$ cat config.mk
export PLATFORM = asap7
export DESIGN_NAME = cdc_sync_bank
export DESIGN_NICKNAME = d
export VERILOG_FILES = /design/src/rtl/cdc_sync_bank.sv
export SDC_FILE = /design/constraint.sdc
export NUM_CORES = 1
export LEC_CHECK = 0
export BUFFER_PORTS_ARGS = -buffer_cell BUFx4_ASAP7_75t_R
export CAP_MARGIN = 20
export CORE_UTILIZATION = 49
export CORNER = TC
export CTS_BUF_LIST = BUFx8_ASAP7_75t_R
export CTS_CLUSTER_DIAMETER = 20
export CTS_CLUSTER_SIZE = 28
export DETAILED_ROUTE_END_ITERATION = 10
export PLACE_DENSITY = 0.77
export SYNTH_ARGS = -nofsm -noshare
export SYNTH_HDL_FRONTEND = slang
export SYNTH_SLANG_ARGS = --single-unit
export TNS_END_PERCENT = 5
$ cat constraint.sdc
# times in ps, capacitances in fF
create_clock -name clk -period 240 [get_ports clk]
set_input_delay 12 -clock clk [delete_from_list [all_inputs] [get_ports clk]]
set_output_delay 12 -clock clk [all_outputs]
set_load 2 [all_outputs]
$ cat src/rtl/cdc_sync_bank.sv
// Multi-channel level synchroniser: per-channel flop chain, optional stability
// filter, registered edge pulses and a shared saturating glitch counter.
module cdc_sync_bank #(
    parameter int unsigned          CHANNELS      = 8,
    parameter int unsigned          SYNC_STAGES   = 2,
    parameter int unsigned          FILTER_CYCLES = 0,
    parameter logic [CHANNELS-1:0]  RESET_LEVEL   = '0
) (
    input  logic                clk,
    input  logic                rst_n_i,
    input  logic [CHANNELS-1:0] async_i,
    input  logic                clr_glitch_i,
    output logic [CHANNELS-1:0] level_o,
    output logic [CHANNELS-1:0] rise_o,
    output logic [CHANNELS-1:0] fall_o,
    output logic                any_change_o,
    output logic [15:0]         glitch_cnt_o
);

    logic [SYNC_STAGES-1:0][CHANNELS-1:0] sync_q;
    logic [CHANNELS-1:0]                  s_out;
    logic [CHANNELS-1:0]                  level_next;
    logic                                 reject_any;

    always_ff @(posedge clk or negedge rst_n_i) begin
        if (!rst_n_i) begin
            sync_q <= {SYNC_STAGES{RESET_LEVEL}};
        end else begin
            sync_q <= {sync_q[SYNC_STAGES-2:0], async_i};
        end
    end

    assign s_out = sync_q[SYNC_STAGES-1];

    generate
        if (FILTER_CYCLES == 0) begin : g_bypass
            assign level_next = s_out;
            assign reject_any = 1'b0;
        end else begin : g_filter
            localparam int unsigned CW = $clog2(FILTER_CYCLES + 1);
            logic [CHANNELS-1:0] reject;

            for (genvar c = 0; c < CHANNELS; c++) begin : g_ch
                logic [CW-1:0] cnt_q;

                // A stable cycle that ends a non-zero run is a rejected glitch.
                always_comb begin
                    level_next[c] = level_o[c];
                    reject[c]     = 1'b0;
                    if (s_out[c] == level_o[c]) begin
                        reject[c] = (cnt_q != '0);
                    end else if (cnt_q == CW'(FILTER_CYCLES - 1)) begin
                        level_next[c] = s_out[c];
                    end
                end

                always_ff @(posedge clk or negedge rst_n_i) begin
                    if (!rst_n_i) begin
                        cnt_q <= '0;
                    end else if (s_out[c] == level_o[c]) begin
                        cnt_q <= '0;
                    end else if (cnt_q == CW'(FILTER_CYCLES - 1)) begin
                        cnt_q <= '0;
                    end else begin
                        cnt_q <= cnt_q + 1'b1;
                    end
                end
            end

            assign reject_any = |reject;
        end
    endgenerate

    always_ff @(posedge clk or negedge rst_n_i) begin
        if (!rst_n_i) begin
            level_o      <= RESET_LEVEL;
            rise_o       <= '0;
            fall_o       <= '0;
            any_change_o <= 1'b0;
        end else begin
            level_o      <= level_next;
            rise_o       <= level_next & ~level_o;
            fall_o       <= ~level_next & level_o;
            any_change_o <= |(level_next ^ level_o);
        end
    end

    // Without a filter reject_any is tied low, so the counter holds zero.
    always_ff @(posedge clk or negedge rst_n_i) begin
        if (!rst_n_i) begin
            glitch_cnt_o <= '0;
        end else if (clr_glitch_i) begin
            glitch_cnt_o <= '0;
        end else if (reject_any && (glitch_cnt_o != '1)) begin
            glitch_cnt_o <= glitch_cnt_o + 16'd1;
        end
    end

endmodule
Word-level counts from Yosys, hierarchy flattened
Cells that the tools add are included.
{ "op_classes": {"muxes": 1, "n_bitwise": 5, "reduce_logical": 1} }
{ "ops": {"columns": ["cell", "count"], "rows": [
  ["8-bit AND", 2],
  ["16-bit two-way mux", 1],
  ["8-bit inverter", 2],
  ["8-bit OR reduction", 1],
  ["8-bit XOR", 1]
]} }
{ "word_totals": {"regBits": 57, "wordCells": 14, "in_bits": 11} }

Depth between registers and ports, before layout
Gate-level depths: netlist of run 1.
{ "logic_depth": {"depth_word": 2, "depth_mapped": 4, "depth_no_buf": 4} }

Worst setup path after synthesis of run 1
Ideal clock, no wire load.
{ "synth_path": {"path_kind": "register to register", "from": "register level_o[5]", "to": "register any_change_o", "arrival_time_ps": 188.5, "stages_incl_launch_ff": 5, "required_ps": 231.8, "setup_slack_ps": 43.2, "path_cell_list": "DFFASRHQNx1 INVx2 AO22x1 OR5x1 OR5x1"} }
{ "synth_via": {"elab_chain_cells": 2} }
{ "synth_lines": {"columns": ["element", "line", "source"], "rows": [
  ["from (decl)", "13", "output logic [CHANNELS-1:0] level_o,"],
  ["from (signal assigned)", "81", "level_o <= level_next;"],
  ["8-bit XOR", "84", "any_change_o <= |(level_next ^ level_o);"],
  ["8-bit OR reduction", "84", null],
  ["to (signal assigned)", "84", null],
  ["to (decl)", "16", "output logic any_change_o,"]
]} }
No other way between the ends.
A chain may end at the register's enable or synchronous reset.

Worst setup path in the final report of run 1
Same ends and word-level chain as after synthesis.

==> flow_metrics.env, run 1 <==
export IMPL_outcome="completed"
export IMPL_postCtsSetupBuffers=0
export IMPL_gr_usage_all_layers_pct=5.67
export IMPL_synth_area_top_cells="DFFASRHQNx1 (74%), AND2x2 (6.7%), INVx1 (5.6%)"
export IMPL_die_area_um2=73.1
export IMPL_maxSlewViolCount=0
export IMPL_mappedNetlistArea_um2=21.0
export IMPL_hold_path_class="in -> reg"
export IMPL_initial_core_util_pct=52.2
export IMPL_hold_start="async_i[5]"
export IMPL_cts_sinks=41
export IMPL_grt_max_degree=34
export IMPL_ys_ff_latch=41
export IMPL_die_w_um=8.55
export IMPL_syn_to_final_growth_pct=41.3
export IMPL_crit_type="reg -> reg"
export IMPL_rsz0062_at_grt="false"
export IMPL_tns_ps=0
export IMPL_finClkSkew_ps=2.22
export IMPL_maxCapViolCount=0
export IMPL_period_share_pct=87.0
export IMPL_firstDrtPassIters=2
export IMPL_vias=1184
export IMPL_crit_required_ps=282
export IMPL_setup_viol=0
export IMPL_drc=0
export IMPL_synth_distinct_cells=11
export IMPL_grt_ovfl_total=0
export IMPL_slew_headroom_pct=55.6
export IMPL_die_h_um=8.55
export IMPL_power_density_mw_per_mm2=12400
export IMPL_clock_latency_ps=47
export IMPL_postCtsHoldBufs=20
export IMPL_drt_iter0_drc=39
export IMPL_routed_top_layer="M5"
export IMPL_grt_pass1_wl_um=486
export IMPL_yosys_area_top_type="DFFASRHQNx1"
export IMPL_h_tree_depth=2
export IMPL_m2_length_um=69
export IMPL_avgSynthCellArea_um2=0.171
export IMPL_final_hold_violation_count=0
export IMPL_io_buffer_count=34
export IMPL_drive_gt1_share_pct=41.1
export IMPL_cp_max_fo=3
export IMPL_antenna_left=0
export IMPL_max_freq_ghz=4.79
export IMPL_ys_seq_area_share_pct=74.0
export IMPL_gp_congestion=0.500
export IMPL_syn_inst=123
export IMPL_start_kind="flop"
export IMPL_routedWlPerCell_um=1.11
export IMPL_root_buffer="BUFx8"
export IMPL_grt_pass1_vias=1184
export IMPL_ys_warn_count=1
export IMPL_ir_drop_mv=4.60
export IMPL_clkSlewWorstSetupHoldPaths_ps=15
export IMPL_final_nets=234
export IMPL_postLayoutCellArea_um2=29.7
export IMPL_period_needed_ps=209
export IMPL_cts_tree="built"
export IMPL_hpwl_um=226
export IMPL_endpoint_kind="flop"
export IMPL_rows=23
export IMPL_route_m4_wl_um=43
export IMPL_coreArea_um2=40.2
export IMPL_wirelength_um=300
export IMPL_viasPerCell=4.39
export IMPL_finalPower_mw=0.367
export IMPL_diodes=0
export IMPL_crit_arrival_ps=250
export IMPL_r2r_start="level_o[5]"
export IMPL_ctsResizeCount=0
export IMPL_netlist_area_leader_share_pct=74.0
export IMPL_cts_buffers=5
export IMPL_worstMarginPinSlew_ps=142
export IMPL_wl_m3_um=160
export IMPL_total_leakage_power_nw=18.1
export IMPL_critPathLaunch="level_o[5]"
export IMPL_placed_cell_area_um2=27.1
export IMPL_clock_path_buffers=2
export IMPL_pin_count=52
-- per-layer routing --
layer	track usage (%)	vias to the layer above
M4	4.37	35
M7	0	-
M5	3.60	0
M3	12.2	73
M2	7.92	610
M1	-	466
M6	0	0
-- state kept, by name, indices dropped and copies added, names as in the netlist --
register      cells
any_change_o      1
fall_o            8
level_next        8
level_o           8
rise_o            8
sync_q            8
-- cell type report --
cell class,instances,area [um^2]
multi-input cells,23,2.22
clock inverters,2,0.117
repair buffers,54,4.93
fillers,198,10.6
clock buffers,6,1.05
well taps,46,1.34
tie cells,57,2.49
inverters,41,2.00
flip-flops and latches,41,15.5
-- worst max-delay path: stages (launching register included) --
cell         delay, ps
DFFASRHQNx1         68
INVx2               15
AO22x1              29
OR5x1               46
OR5x1               45
-- cells by family (layout without fill, tap and decap cells) --
family | after synthesis | in the layout | synth area share [%]
buffers and inverters | 57 | 103 | 15.1
DFF | 41 | 41 | 74.0
and+or+nand+nor | 20 | 20 | 8.67
AOI/OAI and AO/OA | 3 | 3 | 1.87
other | 2 | 57 | 0.416
-- Yosys cell counts --
cell and count:
AND2x2 16, OR2x2 1, BUFx2 16, INVx2 14, AO22x1 3, DFFASRHQNx1 41, OR4x1 1, TIELOx1 1
INVx1 27, OR5x1 2, TIEHIx1 1
-- placed cells by master (no fill, tap or decap) --
cell / count
BUFx4: 34
INVx1: 28
OR4x1: 1
DFFASRHQNx1: 41
AO22x1: 3
INVx3: 1
OR5x1: 2
INVx2: 14
BUFx2: 20
TIEHIx1: 41
BUFx8: 6
OR2x2: 1
AND2x2: 16
TIELOx1: 16
-- final timing paths --
path                       depth (start not counted)  slack [ps]       endpoint
max in group asynchronous                          5         139      rise_o[4]
min in group asynchronous                          4          12      rise_o[2]
max reg2reg                                        4          31   any_change_o
min reg2reg                                        1          47  level_next[2]
min                                                3           7      sync_q[5]
max                                                4          31   any_change_o
-- stage by stage --
step | std cells | util, % | worst slack [ps] | hold slack [ps]
finish | 270 | 73.8 | 31.3 | 6.59
global route | 270 | 73.8 | 28.3 | 5.42
CTS | 270 | 73.8 | 33.0 | 6.27
detailed placement | 242 | 67.2 | 40.6 | 24.5
global placement | 242 | 67.2 | 43.9 | 24.5
floorplan | 178 | - | 43.2 | -9.16
-- report_power, final --
group          switching [mW]  total (mW)  internal (mW)
sequential            0.00508       0.168          0.162
clock                  0.0632       0.150         0.0871
combinational          0.0258      0.0489         0.0231
total                  0.0942       0.367          0.273
No activity file was read; power rests on OpenSTA's default activity.
==> run 2, diff against run 1 <==
==> constraint.sdc (replaced) <==
# times in ps, capacitances in fF
create_clock -name clk -period 235 [get_ports clk]
set_input_delay 11.75 -clock clk [delete_from_list [all_inputs] [get_ports clk]]
set_output_delay 11.75 -clock clk [all_outputs]
set_load 2 [all_outputs]
==> run 2 against run 1 <==
  * Die area did not move
  * Combinational power rose by 2%
  * Worst hold slack worse by 0.15 ps
  * Global-route usage decreased by 0.17 points
  * Largest cell class unchanged
==> flow_metrics.env, run 2 (synthesized netlist as in run 1, its figures left out) <==
export IMPL_outcome="completed"
export IMPL_swShare_pct=25.6
export IMPL_ir_drop_mv=4.95
export IMPL_grt_max_degree=36
export IMPL_crit_type="reg -> reg"
export IMPL_placed_cell_area_um2=27.1
export IMPL_postCtsSetupBuffers=0
export IMPL_drc=0
export IMPL_pin_count=52
export IMPL_cts_tree="built"
export IMPL_final_hold_violation_count=0
export IMPL_slew_headroom_pct=54.2
export IMPL_rows=23
export IMPL_clkSlewWorstSetupHoldPaths_ps=15
export IMPL_tns_ps=0
export IMPL_grt_pass1_vias=1204
export IMPL_endpoint_kind="flop"
export IMPL_r2r_cells=4
export IMPL_coreArea_um2=40.2
export IMPL_max_freq_ghz=4.91
export IMPL_cp_max_fo=3
export IMPL_clock_path_buffers=2
export IMPL_start_kind="flop"
export IMPL_grt_ovfl_total=0
export IMPL_postLayoutCellArea_um2=29.7
export IMPL_fill_cells=200
export IMPL_die_w_um=8.55
export IMPL_hpwl_um=223
export IMPL_die_h_um=8.55
export IMPL_whs_path_depth=3
export IMPL_routedWlPerCell_um=1.08
export IMPL_maxSlewViolCount=0
export IMPL_combPwrFrac_pct=13.3
export IMPL_viasPerCell=4.34
export IMPL_maxCapViolCount=0
export IMPL_cts_sinks=41
export IMPL_grt_pass1_wl_um=477
export IMPL_power_switching_mw=0.0960
export IMPL_wirelength_um=291
export IMPL_io_buffer_count=34
export IMPL_root_buffer="BUFx8"
export IMPL_h_tree_depth=2
export IMPL_power_density_mw_per_mm2=12600
export IMPL_setup_viol=0
export IMPL_finalPower_mw=0.375
export IMPL_gp_congestion=0.500
export IMPL_cts_buffers=5
export IMPL_finClkSkew_ps=2.08
export IMPL_final_nets=234
export IMPL_initial_core_util_pct=52.2
export IMPL_drive_gt1_share_pct=41.1
export IMPL_period_share_pct=86.8
export IMPL_slowest_delay_ps=63
export IMPL_rsz0062_at_grt="false"
export IMPL_period_needed_ps=204
export IMPL_p_clk_share_pct=41.1
export IMPL_cpMaxStageDelayCell="DFFASRHQNx1"
export IMPL_diodes=0
export IMPL_crit_path_frequent_cell="OR5x1"
export IMPL_gr_usage_all_layers_pct=5.50
export IMPL_syn_to_final_growth_pct=41.3
export IMPL_crit_required_ps=276
export IMPL_die_area_um2=73.1
export IMPL_vias=1173
export IMPL_ctsResizeCount=0
export IMPL_worstMarginPinSlew_ps=147
export IMPL_internal_power_mw=0.279
export IMPL_hold_path_class="in -> reg"
export IMPL_seq_power_share_pct=45.7
export IMPL_crit_chain="INVx2 > AO22x1 > OR5x1 > OR5x1"
export IMPL_total_leakage_power_nw=18.1
export IMPL_clock_latency_ps=47
export IMPL_crit_arrival_ps=245
export IMPL_antenna_left=0
export IMPL_firstDrtPassIters=2
export IMPL_drt_iter0_drc=36
export IMPL_mostFrequentLayoutCells="DFFASRHQNx1 (41), TIEHIx1 (41), BUFx4 (34)"
[run 2: cell counts in the layout (fill, tap and decap cells not counted)]
No cell type changed its count.
[run 2: final timing paths]
check                               from            end  slack (ps)
hold / removal                async_i[5]      sync_q[5]           6
min in group asynchronous        rst_n_i      rise_o[2]          10
setup reg to reg           level_next[0]   any_change_o          31
max in group asynchronous        rst_n_i      rise_o[7]         135
hold reg to reg                sync_q[0]  level_next[0]          47
setup / recovery           level_next[0]   any_change_o          31
[run 2: per-layer routing]
layer / vias up / wire length, um / GRT usage [%] / part of all wire, %
M2: 601 / 68 / 8.03 / 23
M3: 71 / 154 / 11.8 / 53
M1: 466 / - / - / -
M6: 0 / 0 / 0 / 0
M7: - / 0 / 0 / 0
M4: 35 / 43 / 3.61 / 15
M5: 0 / 25 / 3.84 / 8.6
[run 2: per-stage QoR]
step	hold WS [ps]	std cells	setup WS [ps]	utilization, %
final	6.44	270	31.1	73.8
after global routing	5.29	270	26.8	73.8
after CTS	6.21	270	31.9	73.8
after detailed placement	24.3	242	35.4	67.2
after global placement	24.2	242	38.9	67.2
after floorplan	-9.41	178	38.2	-
[run 2: cell type report]
class / count / area [um^2] / area share (%)
Clock buffer: 6 / 1.05 / 3.54
Clock inverter: 2 / 0.117 / 0.393
Inverter: 41 / 2.00 / 6.73
Multi-Input combinational cell: 23 / 2.22 / 7.47
Sequential cell: 41 / 15.5 / 52.4
Tap cell: 46 / 1.34 / 4.52
Tie cell: 57 / 2.49 / 8.40
Timing Repair Buffer: 54 / 4.93 / 16.6
[run 2: worst max-delay path: cells and delay by family (launching register included)]
family / cells / cell delay, ps
simple gates: 2 / 92
flops: 1 / 63
compound gates: 1 / 30
buf+inv: 1 / 13
[run 2: power by group through the flow]
stage                     Combinational, mW  Sequential [mW]  Clock (mW)
final                                0.0498            0.171       0.154
after global routing                 0.0529            0.171       0.161
after CTS                            0.0497            0.171       0.155
after detailed placement             0.0441            0.174           0
after global placement               0.0434            0.174           0
after floorplan                      0.0283            0.174           0
[run 2: what timing repair did]
item	CTS	global route
hold buffers	20	0
hold endpoints to repair	49	0
setup endpoints to repair	0	0
